**src/rtl/fir_coef_ctrl_if.sv**
```systemverilog
// Host coefficient stream for fir_coef_ctrl.
// The host is the master; the controller is the slave.
interface fir_coef_ctrl_if;
   logic [15:0] coef_in;
   logic        coef_valid;
   logic        coef_ready;

   modport master (
      output coef_in,
      output coef_valid,
      input  coef_ready
   );

   modport slave (
      input  coef_in,
      input  coef_valid,
      output coef_ready
   );
endinterface

```
**src/rtl/fir_coef_ctrl.sv**
```systemverilog
// Coefficient load / optional readback-verify sequencer for FIR_core.
// Streams host words into the core memory, then enables filtering.
module fir_coef_ctrl #(
   parameter int NUM_COF = 64,
   parameter int AW      = 6
) (
   input  logic           clk2,
   input  logic           rstn,
   input  logic           start,
   input  logic           verify_en,
   fir_coef_ctrl_if.slave host,
   input  logic [15:0]    rd_data,
   output logic [15:0]    cin,
   output logic [AW-1:0]  caddr,
   output logic [2:0]     cload,
   output logic           valid_in,
   output logic           busy,
   output logic           done,
   output logic           err
);

   localparam logic [AW-1:0] LAST = AW'(NUM_COF - 1);

   typedef enum logic [3:0] {
      S_IDLE, S_WR_WAIT, S_WR_SETUP, S_WR_STB,
      S_RD_SETUP, S_RD_STB, S_RD_CAP, S_CHECK,
      S_RUN, S_ERR
   } state_e;

   state_e        state_q, state_d;
   logic [15:0]   cin_q, cin_d;
   logic [15:0]   wsum_q, wsum_d;
   logic [15:0]   rsum_q, rsum_d;
   logic [AW-1:0] addr_q, addr_d;
   logic          ver_q, ver_d;
   logic          valid_q, done_q;
   logic          take, hs, last;

   assign take = start &&
                 (state_q inside {S_IDLE, S_RUN, S_ERR});
   assign hs   = (state_q == S_WR_WAIT) && host.coef_valid;
   assign last = (addr_q == LAST);

   always_ff @(posedge clk2 or negedge rstn) begin
      if (!rstn) state_q <= S_IDLE;
      else       state_q <= state_d;
   end

   always_comb begin
      state_d = state_q;
      unique case (state_q)
         S_IDLE:     if (start) state_d = S_WR_WAIT;
         S_WR_WAIT:  if (host.coef_valid) state_d = S_WR_SETUP;
         S_WR_SETUP: state_d = S_WR_STB;
         S_WR_STB: begin
            if (!last)      state_d = S_WR_WAIT;
            else if (ver_q) state_d = S_RD_SETUP;
            else            state_d = S_RUN;
         end
         S_RD_SETUP: state_d = S_RD_STB;
         S_RD_STB:   state_d = S_RD_CAP;
         S_RD_CAP:   state_d = last ? S_CHECK : S_RD_SETUP;
         S_CHECK:    state_d = (wsum_q == rsum_q) ? S_RUN : S_ERR;
         S_RUN:      if (start) state_d = S_WR_WAIT;
         S_ERR:      if (start) state_d = S_WR_WAIT;
         default:    state_d = S_IDLE;
      endcase
   end

   always_comb begin
      host.coef_ready = 1'b0;
      cload           = 3'b110;
      busy            = 1'b1;
      err             = 1'b0;
      unique case (state_q)
         S_IDLE, S_RUN: busy = 1'b0;
         S_ERR: begin
            busy = 1'b0;
            err  = 1'b1;
         end
         S_WR_WAIT:            host.coef_ready = 1'b1;
         S_WR_SETUP:           cload = 3'b010;
         S_WR_STB:             cload = 3'b000;
         S_RD_SETUP, S_RD_CAP: cload = 3'b011;
         S_RD_STB:             cload = 3'b001;
         default:              cload = 3'b110;
      endcase
   end

   // Address holds at LAST; it only reloads when the read pass begins.
   always_comb begin
      cin_d  = cin_q;
      wsum_d = wsum_q;
      rsum_d = rsum_q;
      addr_d = addr_q;
      ver_d  = ver_q;
      if (take) begin
         addr_d = '0;
         wsum_d = '0;
         rsum_d = '0;
         ver_d  = verify_en;
      end
      if (hs) begin
         cin_d  = host.coef_in;
         wsum_d = wsum_q + host.coef_in;
      end
      if (state_q == S_WR_STB) begin
         if (!last)      addr_d = addr_q + 1'b1;
         else if (ver_q) addr_d = '0;
      end
      if (state_q == S_RD_CAP) begin
         rsum_d = rsum_q + rd_data;
         if (!last) addr_d = addr_q + 1'b1;
      end
   end

   always_ff @(posedge clk2 or negedge rstn) begin
      if (!rstn) begin
         cin_q   <= '0;
         wsum_q  <= '0;
         rsum_q  <= '0;
         addr_q  <= '0;
         ver_q   <= 1'b0;
         valid_q <= 1'b0;
         done_q  <= 1'b0;
      end else begin
         cin_q   <= cin_d;
         wsum_q  <= wsum_d;
         rsum_q  <= rsum_d;
         addr_q  <= addr_d;
         ver_q   <= ver_d;
         valid_q <= (state_d == S_RUN);
         done_q  <= (state_d == S_RUN) && (state_q != S_RUN);
      end
   end

   assign cin      = cin_q;
   assign caddr    = addr_q;
   assign valid_in = valid_q;
   assign done     = done_q;

endmodule

```
**src/flat_wrapper.sv**
```systemverilog
// flat-port wrapper written by rule: the top's interface ports become plain ports
module fir_coef_ctrl_flat 
#(
   parameter int NUM_COF = 64,
   parameter int AW      = 6
)
  (clk2, rstn, start, verify_en, rd_data, cin, caddr, cload, valid_in, busy, done, err, host_coef_in, host_coef_valid, host_coef_ready);
  fir_coef_ctrl_if host_i ();
  input  logic clk2;
  input  logic rstn;
  input  logic start;
  input  logic verify_en;
  input  logic [15:0] rd_data;
  output logic [15:0] cin;
  output logic [AW-1:0] caddr;
  output logic [2:0] cload;
  output logic valid_in;
  output logic busy;
  output logic done;
  output logic err;
  input wire logic [$bits(host_i.coef_in)-1:0] host_coef_in;
  input wire logic [$bits(host_i.coef_valid)-1:0] host_coef_valid;
  output wire logic [$bits(host_i.coef_ready)-1:0] host_coef_ready;
  assign host_i.coef_in = host_coef_in;
  assign host_i.coef_valid = host_coef_valid;
  assign host_coef_ready = host_i.coef_ready;
  fir_coef_ctrl #(.NUM_COF(NUM_COF), .AW(AW)) u_core (.clk2(clk2), .rstn(rstn), .start(start), .verify_en(verify_en), .host(host_i), .rd_data(rd_data), .cin(cin), .caddr(caddr), .cload(cload), .valid_in(valid_in), .busy(busy), .done(done), .err(err));
endmodule
```
**config.mk**
```make
export PLATFORM = ihp-sg13g2
export DESIGN_NAME = fir_coef_ctrl_flat
export DESIGN_NICKNAME = d
export VERILOG_FILES = /design/src/rtl/fir_coef_ctrl_if.sv /design/src/rtl/fir_coef_ctrl.sv /design/src/flat_wrapper.sv
export SDC_FILE = /design/constraint.sdc
export NUM_CORES = 1
export LEC_CHECK = 0
export ABC_AREA = 1
export ABC_CLOCK_PERIOD_IN_PS = 5080
export CORE_MARGIN = 35
export CORE_UTILIZATION = 47
export CTS_BUF_LIST = sg13g2_buf_16
export CTS_CLUSTER_DIAMETER = 120
export DETAILED_ROUTE_END_ITERATION = 12
export DONT_BUFFER_PORTS = 1
export PLACE_DENSITY_LB_ADDON = 0.08
export SLEW_MARGIN = 20
export SYNTH_ARGS = -nofsm -noshare
export SYNTH_HDL_FRONTEND = slang
export SYNTH_SLANG_ARGS = --single-unit
```
**constraint.sdc**
```tcl
create_clock -name clk2 -period 5.08 [get_ports clk2]
set_clock_uncertainty 0.15 [all_clocks]
set_input_delay 0.254 -clock clk2 [delete_from_list [all_inputs] [get_ports clk2]]
set_output_delay 0.254 -clock clk2 [all_outputs]
set_load 0.01 [all_outputs]
```
==> results.json, run 1 <==
{
  "cp.arrival_ns": 1.85,
  "cp_common_cell": "nand2_2",
  "synthTopCellsByArea": "dfrbpq_1 41%, nand2_1 12%, inv_1 6.9%, o21ai_1 6.4%, nand2_2 5.9%",
  "io_buffers": 0,
  "setup_viol": 0,
  "path_delay_family": "simple AND/OR/NAND/NOR gates",
  "cts_tree": "done",
  "fin_crit_sh_pct": 37.4,
  "synth_top_area_share_pct": 41.4,
  "globalRouteTotalUtil_pct": 5.50,
  "ir_worst_vdd_uv": 3640,
  "whs_ns": 0.00960,
  "p_int_mw": 1.53,
  "synth_largest_area_cell": "dfrbpq_1",
  "place_inst": 565,
  "drv_cap": 0,
  "setup_tns_ns": 0,
  "place_hpwl_um": 11800,
  "grt_max_degree": 62,
  "crit_path_end_kind": "flip-flop",
  "powerDensity_nw_per_um2": 254,
  "dieArea_sq_um": 37600,
  "clockPowerShare_pct": 31.7,
  "cts.htree.levels": 4,
  "coreArea_sq_um": 14900,
  "path_max_fanout": 4,
  "register_area_sq_um": 2990,
  "slowest_stage": "dfrbpq_1",
  "final_cell_mix": "116 x nand2_1, 94 x inv_1, 61 x dfrbpq_1, 51 x o21ai_1, 48 x nor2_1",
  "crit_path_cell_trace": "nand2_2 > o21ai_1 > nand2_2 > nand2_2 > nand2_2 > nand3_1 > nand2_2 > nand2_2 > nand3_1 > nand2_2 > nand3_1 > nand2_2 > nand2_2 > nand2_2 > nand2_2 > nand2_2 > nand2_2 > nand2_2 > nand3_1 > nand2_1",
  "ys_seq_area_share_pct": 41.4,
  "cts-root-buf": "buf_16",
  "antenna_cells": 0,
  "sw_frac_of_total_pct": 26.7,
  "rows": 32,
  "cpPeakStageDelay_ns": 0.23,
  "ys_types": 24,
  "drive_gt1_share_pct": 9.85,
  "ctsResizeCount": 0,
  "wire_per_inst_um": 25.6,
  "cts_made_buffers": 17,
  "combPwrFrac_pct": 21.9,
  "finalHoldViolations": 0,
  "layout.nets": 635,
  "netlist_area_sq_um": 7210,
  "status": "complete, but fails checks",
  "antenna_found_initial": 0,
  "post-route-util_pct": 55.3,
  "drv_fanout": 1,
  "drt_wl_total_um": 15400,
  "max_freq_ghz": 0.526,
  "grt_overflow_total": 0,
  "grt_pass1_vias": 3522,
  "slew_headroom_pct": 84.7,
  "critPathBufInv": 0,
  "route.vias.total": 3517,
  "violations": "max-fanout violations",
  "hp-class": "in2async",
  "ctsHoldBuffers": 2,
  "drv_slew": 0,
  "first_pass_iters": 4,
  "clk_pin_slew_ns": 0.02,
  "power_frac_seq_pct": 46.3,
  "rsz0062_at_grt": "no",
  "die_h_um": 194,
  "initial_core_util_pct": 48.3,
  "syn_avg_cell_area_sq_um": 12.9,
  "clk_latency_ns": 0.22,
  "fillCellCount": 846,
  "fin_cells": 599,
  "cts_setup_buffers": 0,
  "syn2layout_area_growth_pct": 14.4,
  "ioPinCount": 67,
  "synth_seq_cells": 61,
  "final_common_cell": "nand2_1",
  "syn-num-nets": 598,
  "die-width_um": 194,
  "ys_warn_count": 1,
  "p_leak_nw": 466,
  "multi_input_area_sq_um": 3680,
  "p_switching_mw": 0.559,
  "tap_cells": 0,
  "synthCells": 561,
  "crit_path_start_kind": "flip-flop",
  "ctsLongestPathBuffers": 2,
  "clock-sinks": 61,
  "worstSetupPathType": "reg2reg",
  "cp.required_ns": 5.03,
  "gp_congestion": 0.506,
  "tightest_slew_ns": 0.385,
  "via_per_inst": 5.87,
  "grt_pass1_wl_um": 23000,
  "first_iter_violations": 162,
  "ant_nets": 0,
  "period_needed_ns": 1.90,
  "drc": 0
}
[registers in the layout, summed over array words and instances (netlist names)]
name,cells
u_core.done,1
u_core.wsum_q,16
u_core.caddr,6
u_core.cin,16
u_core.valid_in,1
u_core.ver_q,1
u_core.rsum_q,16
u_core.state_q,4
[Yosys cell counts]
cell / n
and2_1: 3
xnor2_1: 15
a22oi_1: 7
nor3_1: 3
inv_1: 91
buf_1: 4
nor4_1: 1
a21oi_1: 38
nor2_2: 2
dfrbpq_1: 61
a21o_1: 1
nand3b_1: 3
inv_2: 1
o21ai_1: 51
nand2_2: 39
buf_4: 1
nand2_1: 116
nand3_1: 34
mux2_1: 8
nor2_1: 48
nor2b_1: 10
nand4_1: 6
xor2_1: 9
nand2b_1: 9
[per-stage QoR]
stage	cell area [sq um]	power, mW	setup WS (ns)
after floorplan	7210	1.31	3.41
after global placement	7230	1.43	3.21
after detailed placement	7230	1.43	3.17
after CTS	8050	2.11	3.17
after global routing	8250	2.22	2.90
final	8250	2.09	3.18
[layout make-up]
type                       count  share of cell area (%)
clock inverter                 3                   0.198
inverter                      92                    6.09
multi-input combinational    403                    44.6
sequential                    61                    36.2
clock buffer                  17                    9.35
timing repair buffer          23                    3.56
[cells by family after synthesis]
group | Yosys count | share of synthesized area, %
AND/OR/NAND/NOR | 274 | 31.7
AO/OA/AOI/OAI | 97 | 12.4
buffers and inverters | 97 | 7.57
flip-flops | 61 | 41.4
XOR/XNOR | 24 | 4.83
multiplexers | 8 | 2.01
[worst paths after layout]
check,start,to,slack (ns),depth (start not counted)
setup / recovery,u_core.rsum_q[0],u_core.rsum_q[14],3.18,20
hold / removal,rstn,u_core.cin[5],0.01,0
setup reg to reg,u_core.rsum_q[0],u_core.rsum_q[14],3.18,20
hold reg to reg,u_core.cin[6],u_core.cin[6],0.18,2
max in group asynchronous,rstn,u_core.wsum_q[12],4.19,1
min in group clk2,host_coef_in[9],u_core.cin[9],0.04,2
[power by group through the flow]
| stage | combinational (mW) | clock (mW) | sequential (mW) |
|---|---|---|---|
| global route | 0.524 | 0.703 | 0.995 |
| CTS | 0.454 | 0.674 | 0.982 |
| floorplan | 0.366 | 0 | 0.940 |
| global placement | 0.444 | 0 | 0.985 |
| finish | 0.459 | 0.665 | 0.970 |
| detailed placement | 0.449 | 0 | 0.986 |
[metal layers]
| layer | track usage, % | vias up | routed length, um |
|---|---|---|---|
| Metal1 | - | 1915 | - |
| Metal2 | 13.5 | 1542 | 8110 |
| Metal3 | 8.97 | 58 | 6760 |
| Metal4 | 0.0118 | 2 | 457 |
| Metal5 | 0 | - | 17 |
No activity file was read; power rests on OpenSTA's default activity.
==> inputs of run 2 (changes only) <==
--- a/config.mk
+++ b/config.mk
@@ -6,7 +6,7 @@
 export NUM_CORES = 1
 export LEC_CHECK = 0
 export ABC_AREA = 1
-export ABC_CLOCK_PERIOD_IN_PS = 5080
+export ABC_CLOCK_PERIOD_IN_PS = 1750
 export CORE_MARGIN = 35
 export CORE_UTILIZATION = 47
 export CTS_BUF_LIST = sg13g2_buf_16
==> constraint.sdc (replaced) <==
create_clock -name clk2 -period 1.75 [get_ports clk2]
set_clock_uncertainty 0.15 [all_clocks]
set_input_delay 0.0875 -clock clk2 [delete_from_list [all_inputs] [get_ports clk2]]
set_output_delay 0.0875 -clock clk2 [all_outputs]
set_load 0.01 [all_outputs]
==> run 2 against run 1 <==
  * The run ends with max-fanout violations, negative setup slack unresolved
  * Routed wire length grew 14%
  * Core utilization increased by 7.9 points
  * Final cell count grew 21%
  * Register-to-register slack got worse by 3.3 ns
  * Die area stayed put
  * Critical path depth unchanged
  * Largest cell class unchanged
  * Highest routed layer is now Metal4
  * Sequential cell count stayed put
  * Non-clock buffer count is 125 higher
  * Global-route usage increased by 0.86 points
  * Critical endpoint is now u_core.wsum_q[4]
  * Via count up 17%
  * Worst hold slack improved by 0.0030 ns
  * Clock power rose to 2.9 times the previous value
==> results.json, run 2 (same netlist as run 1, synthesis figures left out) <==
{
  "status": "complete, but fails checks",
  "violations": "max-fanout violations, negative setup slack",
  "ioPinCount": 67,
  "clk_pin_slew_ns": 0.02,
  "cts_made_buffers": 17,
  "cp.arrival_ns": 1.82,
  "metal2Wirelength_um": 9250,
  "final_cell_mix": "109 x buf_1, 105 x nand2_1, 93 x inv_1, 56 x dfrbpq_1, 51 x o21ai_1",
  "slowest_stage": "dlygate4sd3_1",
  "crit_path_cell_trace": "dlygate4sd3_1 > xor2_1 > nand2_2 > nand2_2 > nand2_2 > nand2_2 > nand2_2 > buf_2 > buf_1 > buf_1 > buf_1 > buf_1 > buf_1 > buf_1 > buf_1 > buf_1 > buf_1 > buf_1 > nand2_1 > o21ai_1",
  "topRoutingLayerUsed": "Metal4",
  "path_max_fanout": 2,
  "crit_path_start_kind": "primary input",
  "die-width_um": 194,
  "metal4_length_um": 853,
  "whs_ns": 0.0126,
  "critPathBufInv": 12,
  "drive_gt1_share_pct": 12.6,
  "hp-class": "in2reg",
  "syn2layout_area_growth_pct": 30.8,
  "crit_path_end_kind": "flip-flop",
  "fillCellCount": 772,
  "first_pass_iters": 4,
  "p_leak_nw": 412,
  "setup_slack_ns": -0.152,
  "coreArea_sq_um": 14900,
  "period_needed_ns": 1.90,
  "grt_pass1_wl_um": 26900,
  "cts_tree": "done",
  "via_per_inst": 5.67,
  "die_h_um": 194,
  "cp_common_cell": "buf_1",
  "dieArea_sq_um": 37600,
  "clk_latency_ns": 0.21,
  "path_delay_family": "buffers and inverters",
  "route.vias.total": 4103,
  "finalHoldViolations": 0,
  "fin_crit_sh_pct": 109,
  "ir_worst_vdd_uv": 11700,
  "drv_slew": 0,
  "cts.htree.levels": 4,
  "drv_fanout": 2,
  "io_buffers": 0,
  "slew_headroom_pct": 88.3,
  "worstSetupPathType": "in2reg",
  "cpPeakStageDelay_ns": 0.39,
  "cts-root-buf": "buf_16",
  "drv_cap": 0,
  "first_iter_violations": 175,
  "finalPower_mw": 6.52,
  "register_area_sq_um": 3000,
  "grt_max_degree": 62,
  "powerDensity_nw_per_um2": 691,
  "setup_viol": 6,
  "max_freq_ghz": 0.526,
  "ctsLongestPathBuffers": 2,
  "drc": 0,
  "wire_per_inst_um": 24.2,
  "grt_overflow_total": 0,
  "clock-sinks": 61,
  "ant_nets": 0,
  "antenna_found_initial": 0,
  "cp.required_ns": 1.67,
  "layout.nets": 760,
  "rsz0062_at_grt": "yes",
  "min-delay-start": "host_coef_valid",
  "drt_wl_total_um": 17500,
  "multi_input_area_sq_um": 3740,
  "gp_congestion": 0.504,
  "globalRouteTotalUtil_pct": 6.36,
  "reg2reg_from": "u_core.wsum_q[0]",
  "dp_slack_ns": -0.0753,
  "startpoint": "host_coef_in[2]",
  "tightest_slew_ns": 0.292,
  "antenna_cells": 0,
  "setup_tns_ns": -0.495,
  "rows": 32,
  "wl_metal3_um": 7430,
  "tap_cells": 0,
  "grt_pass1_vias": 4150,
  "initial_core_util_pct": 48.3,
  "final_common_cell": "buf_1",
  "place_hpwl_um": 11800
}
==> run 2: worst reg2reg max path, stage delays in order, from the launching register on <==
cell and delay, ns:
dfrbpq_1 0.18, nand2_2 0.06, o21ai_1 0.15, nand2_2 0.09, nand2_2 0.05, nand2_2 0.06
nand2_2 0.05, nand2_2 0.06, buf_2 0.08, buf_1 0.06, buf_1 0.07, buf_1 0.07
buf_1 0.07, buf_1 0.06, buf_1 0.06, buf_1 0.07, buf_1 0.07, buf_1 0.06
buf_1 0.06, nand2_1 0.05, o21ai_1 0.09
==> run 2: metal layers <==
| metal | global-route usage, % | vias up |
|---|---|---|
| Metal1 | - | 2155 |
| Metal2 | 16.2 | 1832 |
| Metal3 | 9.61 | 116 |
| Metal4 | 0.378 | 0 |
| Metal5 | 0 | - |
==> run 2: path summary, 6_finish.rpt <==
check                           slack [ns]                 to  cells past startpoint
worst max-delay path                 -0.15   u_core.wsum_q[4]                     20
worst min-delay path                  0.01     u_core.cin[14]                      3
worst max register to register       -0.11   u_core.wsum_q[4]                     20
worst min register to register        0.15  u_core.state_q[2]                      2
max in group asynchronous             0.99   u_core.rsum_q[0]                      2
min in group asynchronous             0.42      u_core.cin[8]                      2
==> run 2: what timing repair did <==
item | 4_1_cts | 5_1_grt
gates resized for setup | 4 | 26
hold endpoints to repair | 92 | 61
endpoints found under the setup margin | 3 | 25
pin swaps | 6 | 19
hold buffers | 29 | 2
setup buffers | 98 | 28
==> run 2: area by class of cell <==
class	count	area share [%]
inverters	92	5.35
flip-flops and latches	61	31.8
clock inverters	3	0.173
clock buffers	17	8.18
repair buffers	148	14.8
multi-input cells	403	39.7
==> run 2: power breakdown <==
part           switching [mW]  internal [mW]  total, mW
sequential              0.287           2.51       2.79
clock                   0.536           1.40       1.94
combinational           0.998          0.789       1.79
==> run 2: stage by stage <==
step,cell area [sq um],util (%),std cells
2_1_floorplan,7210,-,561
3_3_place_gp,7340,49.2,579
3_5_place_dp,7340,49.2,579
4_1_cts,9320,62.5,726
5_1_grt,9430,63.2,724
6_report,9430,63.2,724
==> inputs of run 3 (changes only) <==
--- a/config.mk
+++ b/config.mk
@@ -14,6 +14,7 @@
 export DETAILED_ROUTE_END_ITERATION = 12
 export DONT_BUFFER_PORTS = 1
 export PLACE_DENSITY_LB_ADDON = 0.08
+export REMOVE_ABC_BUFFERS = 1
 export SLEW_MARGIN = 20
 export SYNTH_ARGS = -nofsm -noshare
 export SYNTH_HDL_FRONTEND = slang
==> run 3 against run 2 <==
  * The flow still finishes with violations (max-fanout violations, negative setup slack)
  * Cell area fell by 2.2%
  * Count of clock-buffer cells in the layout did not move
  * Worst setup slack improved by 0.025 ns
  * Largest power group unchanged
  * Highest routed layer unchanged
==> results.json, run 3 (same netlist as run 1, synthesis figures left out) <==
{
  "drc": 0,
  "fin_crit_sh_pct": 107,
  "grtUsagemetal4_pct": 0,
  "grt_pass1_vias": 3786,
  "path_max_fanout": 3,
  "drt_wl_total_um": 16800,
  "cts.htree.levels": 4,
  "place_inst": 583,
  "cp.required_ns": 1.71,
  "clk_pin_slew_ns": 0.02,
  "slowest_stage": "dfrbpq_2",
  "via_per_inst": 5.71,
  "clk_latency_ns": 0.23,
  "worstSetupPathType": "reg2reg",
  "route.vias.total": 3927,
  "rrSetupSlack_ns": -0.13,
  "first_iter_violations": 239,
  "max_freq_ghz": 0.533,
  "crit_path_cell_trace": "nand2_2 > o21ai_1 > buf_1 > nand2_2 > nand2_2 > nand2_2 > buf_1 > nand2_2 > nand2_2 > nand2_2 > nand3_1 > nand2_2 > nand3_1 > nand2_2 > nand3_1 > nand2_2 > nand2_2 > nand2_2 > nand2_2 > nand2_1 > nand3_1 > nand2_1",
  "slew_headroom_pct": 88.1,
  "ant_nets": 0,
  "finalHoldViolations": 0,
  "drv_slew": 0,
  "grtUsagemetal2_pct": 15.5,
  "status": "complete, but fails checks",
  "period_needed_ns": 1.88,
  "rr_endpoint": "u_core.wsum_q[14]",
  "final_common_cell": "nand2_1",
  "dieArea_sq_um": 37600,
  "cts-root-buf": "buf_16",
  "grt_pass1_wl_um": 25700,
  "fin_cells": 688,
  "hp-class": "in2reg",
  "first_pass_iters": 4,
  "reg2reg_depth": 22,
  "grt-busiest-layer": "Metal2",
  "place_hpwl_um": 11900,
  "antenna_cells": 0,
  "min-delay-start": "host_coef_valid",
  "wire_per_inst_um": 24.4,
  "crit_path_end_kind": "flip-flop",
  "cts_tree": "done",
  "syn2layout_area_growth_pct": 27.9,
  "fillCellCount": 798,
  "critPathBufInv": 2,
  "use_metal3_pct": 9.47,
  "cts_made_buffers": 17,
  "violations": "max-fanout violations, negative setup slack",
  "layout.nets": 724,
  "drv_cap": 0,
  "min_path_cells": 4,
  "cpPeakStageDelay_ns": 0.19,
  "ioPinCount": 67,
  "setup_viol": 5,
  "globalRouteTotalUtil_pct": 6.09,
  "tightest_slew_ns": 0.298,
  "whs_ns": 0.0179,
  "antenna_found_initial": 0,
  "die-width_um": 194,
  "grt_overflow_total": 0,
  "ir_worst_vdd_uv": 23200,
  "clock-sinks": 61,
  "crit_path_start_kind": "flip-flop",
  "cp_common_cell": "nand2_2",
  "wl_metal3_um": 7380,
  "path_delay_family": "simple AND/OR/NAND/NOR gates",
  "metal2Wirelength_um": 8990,
  "tap_cells": 0,
  "initial_core_util_pct": 48.3,
  "ctsLongestPathBuffers": 2,
  "worstHoldEndpoint": "u_core.wsum_q[6]",
  "grt_max_degree": 62,
  "io_buffers": 0,
  "rsz0062_at_grt": "yes",
  "powerDensity_nw_per_um2": 702,
  "reg2reg_from": "u_core.wsum_q[0]",
  "gp_congestion": 0.508,
  "die_h_um": 194,
  "cp.arrival_ns": 1.84,
  "setup_slack_ns": -0.127,
  "metal4_length_um": 434,
  "drive_gt1_share_pct": 13.1,
  "finalPower_mw": 6.47,
  "rows": 32,
  "p_leak_nw": 422,
  "drv_fanout": 2,
  "final_cell_mix": "109 x nand2_1, 92 x inv_1, 71 x buf_1, 55 x dfrbpq_1, 51 x o21ai_1",
  "coreArea_sq_um": 14900
}
## run 3: layout make-up
| cell class | count | area (sq um) | area share, % |
|---|---|---|---|
| Inverter | 92 | 506 | 5.49 |
| Clock inverter | 3 | 16.3 | 0.177 |
| Multi-Input combinational cell | 403 | 3740 | 40.5 |
| Clock buffer | 17 | 771 | 8.36 |
| Timing Repair Buffer | 112 | 1190 | 12.9 |
| Sequential cell | 61 | 3000 | 32.5 |
## run 3: what timing repair did
item                                   CTS  global route
setup endpoints to repair                2            34
gates cloned                             0             0
pin swaps                                5            14
resized for setup                        5            26
endpoints found under the hold margin   92            65
hold buffers                            29             5
setup buffers                           47            18
## run 3: metrics by stage
stage	TNS (ns)	utilization [%]	cell area, sq um	setup slack [ns]
CTS	0	60.2	8980	0.00216
floorplan	-3.20	-	7170	-0.259
finish	-0.301	61.8	9220	-0.127
global route	-1.01	61.8	9220	-0.209
detailed placement	-0.106	49.3	7360	-0.0759
global placement	-0.0213	49.3	7360	-0.0213
## run 3: how the worst max path moves through the flow
stage	from	end	slack, ns	cells after the start
2_1_floorplan	u_core.state_q[0]	u_core.wsum_q[0]	-0.26	8
3_3_place_gp	u_core.wsum_q[1]	u_core.wsum_q[15]	-0.02	20
3_5_place_dp	u_core.wsum_q[1]	u_core.wsum_q[15]	-0.08	20
4_1_cts	u_core.wsum_q[1]	u_core.wsum_q[15]	0.002	20
5_1_grt	u_core.wsum_q[1]	u_core.wsum_q[15]	-0.21	21
6_report	u_core.wsum_q[0]	u_core.wsum_q[14]	-0.13	22
## run 3: metal layers
layer / share of wire, % / vias up
Metal1: - / 2087
Metal2: 54 / 1745
Metal3: 44 / 95
Metal4: 2.6 / 0
Metal5: 0 / -
## run 3: worst register-to-register path: cells and delay by family (launching register included)
family                 cells  stage delay, ns
AOI/OAI and AO/OA          1            0.13
DFF                        1            0.19
buffers and inverters      2            0.20
and+or+nand+nor           19            1.13
## run 3: report_power, final
group,internal (mW),switching [mW],total [mW]
clock,1.40,0.528,1.93
combinational,0.764,0.969,1.73
sequential,2.51,0.300,2.81
total,4.68,1.80,6.47
